`config.mk`:
```
export PLATFORM = ihp-sg13g2
export DESIGN_NAME = jtdd2_snd_romarb
export DESIGN_NICKNAME = d
export VERILOG_FILES = /design/src/rtl/jtdd2_snd_pkg.sv /design/src/rtl/jtdd2_romarb_slot.sv /design/src/rtl/jtdd2_snd_romarb.sv
export SDC_FILE = /design/constraint.sdc
export NUM_CORES = 1
export LEC_CHECK = 0
export BUFFER_PORTS_ARGS = -buffer_cell sg13g2_buf_2
export CORE_UTILIZATION = 37
export DETAILED_ROUTE_END_ITERATION = 10
export PLACE_DENSITY = 0.61
export SYNTH_ARGS = -nofsm -noshare
export SYNTH_HDL_FRONTEND = slang
export SYNTH_SLANG_ARGS = --single-unit
export TNS_END_PERCENT = 1
```
`constraint.sdc`:
```
create_clock -name clk -period 4.21 [get_ports clk]
set_clock_uncertainty 0.2 [all_clocks]
set_input_delay 0.842 -clock clk [delete_from_list [all_inputs] [get_ports clk]]
set_output_delay 0.842 -clock clk [all_outputs]
set_load 0.005 [all_outputs]
```
`src/rtl/jtdd2_snd_pkg.sv`:
```
// jtdd2_snd_pkg: shared types and constants for the DD2 sound ROM arbiter.
package jtdd2_snd_pkg;
  typedef enum logic [1:0] {IDLE, SETTLE, WAIT} st_e;
  localparam logic CH_CPU   = 1'b0;
  localparam logic CH_ADPCM = 1'b1;
  localparam logic [21:0] ROM0_OFFSET_DEF = 22'h00000;
  localparam logic [21:0] ROM1_OFFSET_DEF = 22'h08000;
endpackage

```
`src/rtl/jtdd2_romarb_slot.sv`:
```
// jtdd2_romarb_slot: one-entry data/tag buffer for a single ROM requester.
module jtdd2_romarb_slot #(
  parameter int AW = 15
) (
  input  logic          clk,
  input  logic          rst_n,
  input  logic          flush,
  input  logic          cs,
  input  logic [AW-1:0] addr,
  input  logic          load,
  input  logic [AW-1:0] tag_in,
  input  logic [7:0]    din,
  output logic [7:0]    data,
  output logic          ok,
  output logic          pend
);
  logic          v_q, v_d;
  logic [AW-1:0] a_q, a_d;
  logic [7:0]    d_q, d_d;
  logic          hit;
  always_comb begin
    v_d = flush ? 1'b0 : (load ? 1'b1 : v_q);
    a_d = load ? tag_in : a_q;
    d_d = load ? din : d_q;
  end
  always_ff @(posedge clk or negedge rst_n) begin
    if (!rst_n) begin
      v_q <= 1'b0;
      a_q <= '0;
      d_q <= '0;
    end else begin
      v_q <= v_d;
      a_q <= a_d;
      d_q <= d_d;
    end
  end
  assign hit  = v_q & (addr == a_q);
  assign ok   = cs & hit;
  assign pend = cs & ~hit;
  assign data = d_q;
endmodule

```
`src/rtl/jtdd2_snd_romarb.sv`:
```
// jtdd2_snd_romarb: round-robin sharing of one SDRAM read port by the sound CPU and ADPCM ROMs.
// Define JTDD2_ROMARB_STATS_EN to add per-channel saturating miss counters (st_sel/st_dout).
module jtdd2_snd_romarb
  import jtdd2_snd_pkg::*;
#(
  parameter int AW0   = 15,
  parameter int AW1   = 18,
  parameter int OUTAW = 22,
  parameter logic [OUTAW-1:0] ROM0_OFFSET = OUTAW'(ROM0_OFFSET_DEF),
  parameter logic [OUTAW-1:0] ROM1_OFFSET = OUTAW'(ROM1_OFFSET_DEF)
) (
  input  logic             clk,
  input  logic             rst_n,
  input  logic             downloading,
  input  logic             rom0_cs,
  input  logic [AW0-1:0]   rom0_addr,
  output logic [7:0]       rom0_data,
  output logic             rom0_ok,
  input  logic             rom1_cs,
  input  logic [AW1-1:0]   rom1_addr,
  output logic [7:0]       rom1_data,
  output logic             rom1_ok,
  output logic             mem_cs,
  output logic [OUTAW-1:0] mem_addr,
  input  logic [7:0]       mem_data,
`ifdef JTDD2_ROMARB_STATS_EN
  input  logic             mem_ok,
  input  logic             st_sel,
  output logic [15:0]      st_dout
`else
  input  logic             mem_ok
`endif
);
  localparam int LW = AW0 > AW1 ? AW0 : AW1;
  st_e              st_q, st_d;
  logic             mem_cs_q, mem_cs_d;
  logic [OUTAW-1:0] mem_addr_q, mem_addr_d;
  logic [LW-1:0]    lat_q, lat_d;
  logic             gnt_q, gnt_d;
  logic             last_q, last_d;
  logic             pend0, pend1, pick, load;
  assign pick = (pend0 & pend1) ? ~last_q : pend1;
  assign load = ~downloading & (st_q == WAIT) & mem_ok;
  always_comb begin
    st_d       = st_q;
    mem_cs_d   = mem_cs_q;
    mem_addr_d = mem_addr_q;
    lat_d      = lat_q;
    gnt_d      = gnt_q;
    last_d     = last_q;
    if (downloading) begin
      st_d     = IDLE;
      mem_cs_d = 1'b0;
    end else begin
      case (st_q)
        IDLE: if (pend0 | pend1) begin
          st_d       = SETTLE;
          mem_cs_d   = 1'b1;
          gnt_d      = pick;
          last_d     = pick;
          mem_addr_d = (pick == CH_ADPCM) ? ROM1_OFFSET + OUTAW'(rom1_addr)
                                          : ROM0_OFFSET + OUTAW'(rom0_addr);
          lat_d      = (pick == CH_ADPCM) ? LW'(rom1_addr) : LW'(rom0_addr);
        end
        SETTLE: st_d = WAIT;
        WAIT: if (mem_ok) begin
          st_d     = IDLE;
          mem_cs_d = 1'b0;
        end
        default: st_d = IDLE;
      endcase
    end
  end
  always_ff @(posedge clk or negedge rst_n) begin
    if (!rst_n) begin
      st_q       <= IDLE;
      mem_cs_q   <= 1'b0;
      mem_addr_q <= '0;
      lat_q      <= '0;
      gnt_q      <= CH_CPU;
      last_q     <= CH_ADPCM;
    end else begin
      st_q       <= st_d;
      mem_cs_q   <= mem_cs_d;
      mem_addr_q <= mem_addr_d;
      lat_q      <= lat_d;
      gnt_q      <= gnt_d;
      last_q     <= last_d;
    end
  end
  assign mem_cs   = mem_cs_q;
  assign mem_addr = mem_addr_q;
  jtdd2_romarb_slot #(.AW(AW0)) u_slot0 (
    .clk(clk), .rst_n(rst_n), .flush(downloading),
    .cs(rom0_cs), .addr(rom0_addr),
    .load(load & (gnt_q == CH_CPU)), .tag_in(lat_q[AW0-1:0]), .din(mem_data),
    .data(rom0_data), .ok(rom0_ok), .pend(pend0)
  );
  jtdd2_romarb_slot #(.AW(AW1)) u_slot1 (
    .clk(clk), .rst_n(rst_n), .flush(downloading),
    .cs(rom1_cs), .addr(rom1_addr),
    .load(load & (gnt_q == CH_ADPCM)), .tag_in(lat_q[AW1-1:0]), .din(mem_data),
    .data(rom1_data), .ok(rom1_ok), .pend(pend1)
  );
`ifdef JTDD2_ROMARB_STATS_EN
  logic        grant;
  logic [15:0] cnt0_q, cnt0_d, cnt1_q, cnt1_d;
  assign grant = ~downloading & (st_q == IDLE) & (pend0 | pend1);
  always_comb begin
    cnt0_d = (grant & (pick == CH_CPU)   & ~&cnt0_q) ? cnt0_q + 16'd1 : cnt0_q;
    cnt1_d = (grant & (pick == CH_ADPCM) & ~&cnt1_q) ? cnt1_q + 16'd1 : cnt1_q;
  end
  always_ff @(posedge clk or negedge rst_n) begin
    if (!rst_n) begin
      cnt0_q <= '0;
      cnt1_q <= '0;
    end else begin
      cnt0_q <= cnt0_d;
      cnt1_q <= cnt1_d;
    end
  end
  assign st_dout = st_sel ? cnt1_q : cnt0_q;
`endif
endmodule

```
==> results.sh, run 1 <==
export IMPL_status="finished, violations left"
export IMPL_violations="fanout limit"
export IMPL_drv_fanout=1
export IMPL_pin_count=88
export IMPL_drt_total_wl_um=12400
export IMPL_ant_nets=0
export IMPL_setup_viol=0
export IMPL_cts_tree="built"
export IMPL_grt_max_degree=17
export IMPL_die_area_mm2=0.0289
export IMPL_num_vias=2262
export IMPL_total_power_w=0.00229
export IMPL_holdBufCountCts=0
export IMPL_critical_path_arrival_ns=1.71
export IMPL_wl_per_cell_um=32.2
export IMPL_fin_crit_ns=2.76
export IMPL_synth_seq_cells=78
export IMPL_hold_viol_final=0
export IMPL_first_global_vias=2671
export IMPL_cp_end_kind="output pin"
export IMPL_grt_pass1_wl_um=19000
export IMPL_dp_hpwl_um=10000
export IMPL_cts_buffers=17
export IMPL_drt_iter0_markers=95
export IMPL_worst_slew_pin_slew_ns=0.502
export IMPL_ys_warn_count=1
export IMPL_h_tree_depth=4
export IMPL_rsz0062_at_grt="false"
export IMPL_min_path_cells=2
export IMPL_r2r_cells=8
export IMPL_crit_type="in -> out"
export IMPL_place_congestion=0.537
export IMPL_power_density_mw_per_mm2=292
export IMPL_cts_root_buf="buf_4"
export IMPL_final_util_pct=44.0
export IMPL_mappedNetlistArea_mm2=0.00674
export IMPL_critical_path_required_ns=3.17
export IMPL_row_count=35
export IMPL_fp_dieH_um=170
export IMPL_power_leakage_nw=671
export IMPL_port_buffer_count=84
export IMPL_hold_class="reg -> reg"
export IMPL_numClockSinks=78
export IMPL_finalCritPeriodShare_pct=65.5
export IMPL_ys_types=27
export IMPL_grt_usage_pct=6.06
export IMPL_netlist_instances=282
export IMPL_vias_per_cell=5.86
export IMPL_timing_fmax_mhz=363
export IMPL_avgSynthCellArea_um2=23.9
export IMPL_slew_headroom_pct=80.0
export IMPL_cts_reportedPaths_clkPinSlew_ns=0.03
export IMPL_yosysSeqAreaShare_pct=56.7
export IMPL_core_area_mm2=0.0178
export IMPL_cts_setup_buffers=0
export IMPL_antenna_diode_count=0
export IMPL_dr_pass1_iters=4
export IMPL_area_delta_synth_final_pct=16.2
export IMPL_setup_tns_final_ns=0
export IMPL_startpoint_type="input port"
export IMPL_clkLatencyLatePin_ns=0.33
export IMPL_cts_buffer_depth=2
export IMPL_drc_errors=0
export IMPL_slew_violations=0
export IMPL_drive_gt1_share_pct=28.2
export IMPL_cp_max_fo=2
export IMPL_tap_cells=0
export IMPL_max_cap_violations=0
export IMPL_antenna_found_initial=0
export IMPL_ir_worst_vdd_uv=3530
export IMPL_cts_resized_gates=0
export IMPL_gr_total_overflow=0
export IMPL_die_w_um=170
export IMPL_initial_core_util_pct=37.9
export IMPL_final_nets=433
## synth_stat cells
cell       n  share of area (%)
o21ai_1    2               0.27
nor4_1     1               0.16
and3_1     1               0.19
a221oi_1   1               0.22
buf_4      2               0.43
xnor2_1   31                6.7
buf_1     23                2.5
nand2b_1   4               0.54
nor3_2     1               0.24
mux2_2     6                1.8
nor2_1     2               0.22
and4_1     1               0.22
and2_1     6               0.81
buf_8      4                1.4
nor4_2     1               0.32
dfrbpq_1  78                 57
xor2_1     4               0.86
nand3b_1   1               0.19
nand4_1   12                1.9
mux2_1    82                 22
nor3_1     4               0.54
inv_1      5               0.40
nor2b_1    3               0.40
tielo      1               0.11
or4_1      1               0.22
a21oi_1    3               0.40
nand2_1    2               0.22
## per-layer routing
| metal | part of all wire [%] | wire (um) | vias to the layer above | global-route usage, % |
|---|---|---|---|---|
| Metal4 | 0.54 | 67 | 0 | 0 |
| Metal1 | - | - | 1235 | - |
| Metal3 | 48 | 5990 | 15 | 10.4 |
| Metal5 | 0 | 0 | - | 0 |
| Metal2 | 51 | 6390 | 1012 | 14.1 |
## worst max-delay path: stages
cell     delay, ns
buf_2         0.06
xnor2_1       0.18
nand4_1       0.18
nor4_1        0.22
and2_1        0.15
buf_2         0.08
## power by group
part,internal [W],total (W),switching (W)
clock network,0.000287,0.000473,0.000185
registers,0.00133,0.00143,0.0000995
logic,0.000242,0.000391,0.000148
total,0.00186,0.00229,0.000433
## layout by cell type, fill, tap and decap left out
master and n:
mux2_1 82, buf_2 84, a221oi_1 1, o21ai_1 2, buf_4 1, nand4_1 12, nor4_1 1, or4_1 1
and2_1 6, buf_1 28, mux2_2 6, nor3_2 1, nor4_2 1, nor3_1 4, and3_1 1, nor2b_1 3
tielo 3, inv_1 7, nand3b_1 1, buf_8 16, dfrbpq_1 78, nand2_1 2, a21oi_1 3, xor2_1 4
nand2b_1 4, xnor2_1 31, and4_1 1, nor2_1 2
## through the flow
stage | cell area [um2] | instances | hold slack, ns | setup slack, ns
finish | 7830 | 386 | 0.104 | 1.45
global route | 7830 | 386 | 0.112 | 1.37
CTS | 7830 | 386 | 0.103 | 1.44
detailed placement | 7430 | 367 | 0.0911 | 1.20
global placement | 7430 | 367 | 0.0897 | 1.21
floorplan | 6750 | 284 | 0.0742 | 1.78
## sequential cells by signal, summed over array words and instances, names as in the netlist, 2 cells and up
name and cells:
u_slot0.data 8, mem_addr 4, u_slot1.a_q 18, lat_q 18, u_slot0.a_q 15, st_q 2
u_slot1.data 8
## final timing paths
check | startpoint | end | slack (ns)
min in group asynchronous | rst_n | lat_q[17] | 0.54
min | u_slot1.v_q | u_slot1.v_q | 0.10
max reg2reg | u_slot0.a_q[11] | lat_q[11] | 1.96
max in group asynchronous | rst_n | lat_q[5] | 2.52
min reg2reg | u_slot1.v_q | u_slot1.v_q | 0.10
max | rom0_addr[11] | rom0_ok | 1.45
## area by class of cell
type / count / area [um2]
inverter: 5 / 27.2
clock inverter: 2 / 10.9
tie: 3 / 21.8
timing repair buffer: 112 / 965
sequential: 78 / 3820
multi-input combinational: 169 / 2590
clock buffer: 17 / 392
fill: 1034 / 9950
## cell families (layout without fill, tap and decap cells)
group                  after synthesis  after routing  synth area share [%]
multiplexers                        88             88                  23.9
flip-flops                          78             78                  56.7
AND/OR/NAND/NOR                     40             40                  6.19
XOR/XNOR                            35             35                  7.54
buffers and inverters               34            136                  4.71
AO/OA/AOI/OAI                        6              6                 0.889
other                                1              3                 0.108
No activity file was read; power rests on OpenSTA's default activity.
==> run 2: changes to the inputs <==
- ABC_AREA: not set -> 1
- clock period: 4.21 -> 2.3 ns (I/O delays scaled with it)
==> run 2 against run 1 <==
Effect of this change:
- the run still ends with fanout limit unresolved
- utilization up 0.39 points
- routed wire length is 40% higher
- total power grew 110%
- cell count grew 71%
- non-clock buffer count grew 16
- clock power grew to 3.2 times the previous value
- die area up 15%
- largest cell class unchanged
==> results.sh, run 2 <==
export IMPL_status="finished, violations left"
export IMPL_violations="fanout limit"
export IMPL_setup_ws_ns=0.405
export IMPL_netlist_instances=551
export IMPL_pre_cts_slack_ns=0.228
export IMPL_synth_most_common_cell="nand2_1"
export IMPL_wl_per_cell_um=26.4
export IMPL_startpoint_type="input port"
export IMPL_worst_slew_pin_slew_ns=0.357
export IMPL_ys_types=30
export IMPL_crit_type="in -> out"
export IMPL_critical_path_arrival_ns=1.24
export IMPL_min_path_cells=2
export IMPL_area_delta_synth_final_pct=16.9
export IMPL_initial_core_util_pct=38.0
export IMPL_cts_root_buf="buf_8"
export IMPL_switchingPower_w=0.00103
export IMPL_avgSynthCellArea_um2=14.6
export IMPL_tap_cells=0
export IMPL_pin_count=88
export IMPL_most_common_layout_cells="nand2_1, buf_2, dfrbpq_1"
export IMPL_layout_commonest_cell="nand2_1"
export IMPL_synth_seq_cells=78
export IMPL_whs_endpoint="u_slot0.data[4]"
export IMPL_fp_dieH_um=182
export IMPL_fin_crit_ns=1.90
export IMPL_antenna_diode_count=0
export IMPL_power_density_mw_per_mm2=505
export IMPL_reg2reg_to="lat_q[8]"
export IMPL_dr_wl_metal4_um=701
export IMPL_drv_fanout=1
export IMPL_placed_cells=642
export IMPL_ir_worst_vdd_uv=16200
export IMPL_r2r_cells=11
export IMPL_row_count=38
export IMPL_synthTopCellsByCount="nand2_1, dfrbpq_1, o21ai_1"
export IMPL_dr_wl_metal3_um=7820
export IMPL_clkLatencyLatePin_ns=0.30
export IMPL_cts_buffers=17
export IMPL_p_int_w=0.00370
export IMPL_p_clk_share_pct=31.4
export IMPL_slew_violations=0
export IMPL_hold_viol_final=0
export IMPL_slew_headroom_pct=85.8
export IMPL_gr_total_overflow=0
export IMPL_vias_per_cell=5.61
export IMPL_max_cap_violations=0
export IMPL_top_regs="lat_q x18, u_slot1.a_q x18, u_slot0.a_q x15"
export IMPL_drt_total_wl_um=17400
export IMPL_ant_nets=0
export IMPL_dr_pass1_iters=4
export IMPL_wl_metal2_um=8920
export IMPL_reg2reg_slack_ns=0.55
export IMPL_num_vias=3707
export IMPL_grt_pass1_wl_um=26500
export IMPL_synth_top_area_share_pct=47.6
export IMPL_rsz0062_at_grt="false"
export IMPL_hold_class="reg -> reg"
export IMPL_finalCritPeriodShare_pct=82.4
export IMPL_ys_warn_count=1
export IMPL_fin_cells=661
export IMPL_h_tree_depth=4
export IMPL_seq_area_mm2=0.00382
export IMPL_switching_share_pct=21.8
export IMPL_drt_iter0_markers=172
export IMPL_power_leakage_nw=784
export IMPL_setup_tns_final_ns=0
export IMPL_timing_fmax_mhz=528
export IMPL_antenna_found_initial=0
export IMPL_fin_hold_ws_ns=0.0890
export IMPL_synthTopCellsByArea="dfrbpq_1, nand2_1, o21ai_1"
export IMPL_hp_start="u_slot0.data[4]"
export IMPL_cp_end_kind="output pin"
export IMPL_grt_usage_pct=7.25
export IMPL_p_comb_share_pct=15.9
export IMPL_cts_setup_buffers=0
export IMPL_num_fill_cells=1319
export IMPL_setup_viol=0
export IMPL_drive_gt1_share_pct=27.7
export IMPL_port_buffer_count=84
export IMPL_synth_top_area_cell="dfrbpq_1"
export IMPL_cts_buffer_depth=2
export IMPL_critical_path_required_ns=1.64
export IMPL_seqPwrFrac_pct=52.7
export IMPL_place_congestion=0.518
export IMPL_die_w_um=182
export IMPL_first_global_vias=3915
export IMPL_final_nets=708
export IMPL_total_power_w=0.00474
export IMPL_cts_reportedPaths_clkPinSlew_ns=0.03
export IMPL_synth_main_ff_cell="dfrbpq_1"
export IMPL_numClockSinks=78
export IMPL_dp_hpwl_um=14200
export IMPL_grt_max_degree=17
export IMPL_core_area_mm2=0.0211
export IMPL_holdBufCountCts=0
export IMPL_cp_max_fo=3
export IMPL_die_area_mm2=0.0332
export IMPL_cts_tree="built"
export IMPL_yosysSeqAreaShare_pct=47.6
export IMPL_multi_input_area_mm2=0.00320
export IMPL_cts_resized_gates=0
export IMPL_r2r_start="u_slot0.a_q[11]"
export IMPL_mappedNetlistArea_mm2=0.00802
export IMPL_drc_errors=0
run 2: kinds of logic after synthesis:
kind of cell	Yosys count	share of synthesized area (%)
other	1	0.0905
AOI/OAI and AO/OA	75	8.51
xor gates and xnor gates	13	2.35
and+or+nand+nor	275	28.6
buffers and inverters	107	12.3
muxes	2	0.452
DFF	78	47.6
run 2: critical path, stage by stage:
cell     delay [ns]
buf_2          0.07
inv_1          0.03
nor2_1         0.06
a21oi_1        0.08
nand2_1        0.08
nor2_1         0.07
nand3_1        0.09
nor2b_1        0.11
and2_1         0.11
buf_2          0.07
run 2: cell type report:
type	instances	area share, %
Sequential cell	78	40.8
Multi-Input combinational cell	365	34.2
Timing Repair Buffer	128	11.9
Clock buffer	17	7.99
Inverter	68	4.82
Tie cell	3	0.232
Clock inverter	2	0.116
run 2: through the flow:
step	util, %	area, um2
6_report	44.4	9370
5_1_grt	44.4	9370
4_1_cts	44.4	9370
3_5_place_dp	40.8	8610
3_3_place_gp	40.8	8610
2_1_floorplan	-	8030
run 2: worst max path at each step:
stage / to / slack, ns / cells after the start / from
finish: rom1_ok / 0.40 / 10 / rom1_addr[2]
global route: rom1_ok / 0.30 / 8 / u_slot1.a_q[2]
CTS: rom1_ok / 0.41 / 7 / rom1_addr[15]
detailed placement: lat_q[8] / 0.23 / 13 / rom0_addr[12]
global placement: lat_q[8] / 0.22 / 13 / rom0_addr[12]
floorplan: mem_addr[18] / 0.68 / 13 / rom0_addr[11]
run 2: routing by layer:
layer	global-route usage, %	share of wire (%)	vias to the layer above
Metal5	0	0	-
Metal1	-	-	1976
Metal3	11.7	45	78
Metal2	17.7	51	1653
Metal4	0.270	4.0	0
run 2: power groups by stage:
stage          clock network, W  registers (W)  logic [W]
2_1_floorplan                 0        0.00246   0.000509
3_3_place_gp                  0        0.00251   0.000740
3_5_place_dp                  0        0.00251   0.000754
4_1_cts                 0.00150        0.00250   0.000762
5_1_grt                 0.00156        0.00253   0.000852
6_report                0.00149        0.00250   0.000751
==> run 3: changes to the inputs <==
- ABC_AREA: 1 -> 0
- PLACE_DENSITY: 0.61 -> 0.63
- clock period: 2.3 -> 1.6 ns (I/O delays scaled with it)
==> run 3 against run 2 <==
Effect of this change:
- the flow finishes with violations (fanout limit, setup timing)
- first-iteration DRC count shrank 24%
- sequential share of layout area grew 3.2 points
- clock power shrank 15%
- combinational power grew 65%
- via count shrank 30%
- setup slack lost 0.70 ns
- non-clock buffer count grew 65
- total power grew 32%
- final area shrank 7.2%
- largest power group unchanged
==> results.sh, run 3 (same netlist as run 1, synthesis figures left out) <==
export IMPL_status="finished, violations left"
export IMPL_violations="fanout limit, setup timing"
export IMPL_worst_slew_pin_slew_ns=0.233
export IMPL_initial_core_util_pct=37.9
export IMPL_drt_iter0_markers=130
export IMPL_cts_root_buf="buf_4"
export IMPL_place_congestion=0.537
export IMPL_num_fill_cells=1009
export IMPL_critical_path_arrival_ns=1.91
export IMPL_power_density_mw_per_mm2=719
export IMPL_die_area_mm2=0.0289
export IMPL_area_delta_synth_final_pct=29.0
export IMPL_crit_type="reg -> reg"
export IMPL_wl_metal2_um=7020
export IMPL_vias_per_cell=5.55
export IMPL_rsz0062_at_grt="true"
export IMPL_drv_fanout=1
export IMPL_cp_slowest_cell="or4_1"
export IMPL_cp_startpoint="u_slot0.a_q[1]"
export IMPL_dp_hpwl_um=10500
export IMPL_numClockSinks=78
export IMPL_drive_gt1_share_pct=29.6
export IMPL_r2r_start="u_slot0.a_q[1]"
export IMPL_cp_max_fo=7
export IMPL_core_area_mm2=0.0178
export IMPL_setup_viol=27
export IMPL_row_count=35
export IMPL_layout_commonest_cell="buf_2"
export IMPL_clkLatencyLatePin_ns=0.34
export IMPL_final_nets=514
export IMPL_grt_usage_pct=6.43
export IMPL_finalCritPeriodShare_pct=118
export IMPL_drt_total_wl_um=13200
export IMPL_timing_fmax_mhz=529
export IMPL_power_leakage_nw=630
export IMPL_tap_cells=0
export IMPL_startpoint_type="flip-flop"
export IMPL_pin_count=88
export IMPL_max_cap_violations=0
export IMPL_slew_headroom_pct=90.7
export IMPL_most_common_layout_cells="buf_2, mux2_1, dfrbpq_1"
export IMPL_dr_wl_metal3_um=5990
export IMPL_grt_max_degree=17
export IMPL_cts_reportedPaths_clkPinSlew_ns=0.03
export IMPL_dr_pass1_iters=4
export IMPL_hold_viol_final=0
export IMPL_crit_path_max_incr_delay_ns=0.20
export IMPL_antenna_found_initial=0
export IMPL_hold_class="in -> async"
export IMPL_grt_pass1_wl_um=20200
export IMPL_critical_path_required_ns=1.62
export IMPL_ir_worst_vdd_uv=8600
export IMPL_total_power_w=0.00625
export IMPL_die_w_um=170
export IMPL_top_regs="lat_q x18, u_slot1.a_q x18, u_slot0.a_q x15"
export IMPL_cp_end_kind="flip-flop"
export IMPL_cts_buffers=17
export IMPL_setup_ws_ns=-0.290
export IMPL_port_buffer_count=84
export IMPL_fin_crit_ns=1.89
export IMPL_first_global_vias=2929
export IMPL_crit_chain="xnor2_1 > buf_1 > buf_1 > nand4_1 > or4_1 > a221oi_1 > buf_2 > buf_4 > mux2_1 > mux2_1"
export IMPL_r2r_cells=10
export IMPL_antenna_diode_count=0
export IMPL_fp_dieH_um=170
export IMPL_cts_buffer_depth=2
export IMPL_dr_wl_metal4_um=212
export IMPL_fin_hold_ws_ns=0.0361
export IMPL_slew_violations=0
export IMPL_wl_per_cell_um=28.3
export IMPL_ant_nets=0
export IMPL_cts_tree="built"
export IMPL_num_vias=2592
export IMPL_gr_total_overflow=0
export IMPL_h_tree_depth=4
export IMPL_drc_errors=0
run 3: where the power goes:
| group | internal [W] | total [W] | switching [W] |
|---|---|---|---|
| clock | 0.000757 | 0.00126 | 0.000503 |
| sequential | 0.00349 | 0.00375 | 0.000255 |
| combinational | 0.000784 | 0.00124 | 0.000458 |
run 3: path summary, 6_finish.rpt:
path                                   end  slack (ns)
setup / recovery                 lat_q[12]       -0.29
hold / removal             u_slot0.data[2]        0.04
setup reg to reg                 lat_q[12]       -0.29
hold reg to reg                     mem_cs        0.10
max in group asynchronous  u_slot1.a_q[16]        0.77
min in group clk                 lat_q[14]        0.09
run 3: per-layer routing:
layer   part of all wire [%]  track usage, %  vias to the layer above
Metal1                     -               -                     1402
Metal2                    53            15.6                     1151
Metal3                    45            10.6                       39
Metal4                   1.6               0                        0
Metal5                     0               0                        -
run 3: layout make-up:
cell class,count,area [um2],share of cell area [%]
clock inverter,2,10.9,0.125
tie,3,21.8,0.250
clock buffer,17,392,4.51
sequential,78,3820,44.0
timing repair buffer,193,1820,20.9
inverter,5,27.2,0.313
multi-input combinational,169,2600,29.9
run 3: repair_timing:
action / 4_1_cts / 5_1_grt
gates cloned: 0 / 0
endpoints found under the setup margin: 27 / 30
resized for setup: 4 / 7
pin swaps: 14 / 4
hold buffers: 10 / 0
setup buffers: 5 / 2
hold endpoints to repair: 18 / 0
run 3: through the flow:
step                TNS [ns]  worst slack, ns  cells  area (um2)  utilization [%]
finish                 -6.50           -0.290    467        8690             48.9
global route           -8.80           -0.387    467        8690             48.9
CTS                    -5.99           -0.287    465        8640             48.6
detailed placement     -9.29           -0.371    431        8020             45.1
global placement       -8.33           -0.338    431        8020             45.1
floorplan              -1.27          -0.0933    284        6750                -
run 3: worst max-delay path: cells and delay by family, from the launching register on:
kind | cells | cell delay, ns
XOR/XNOR | 1 | 0.17
AO/OA/AOI/OAI | 1 | 0.16
buffers and inverters | 4 | 0.45
flip-flops | 1 | 0.19
AND/OR/NAND/NOR | 2 | 0.31
multiplexers | 2 | 0.29
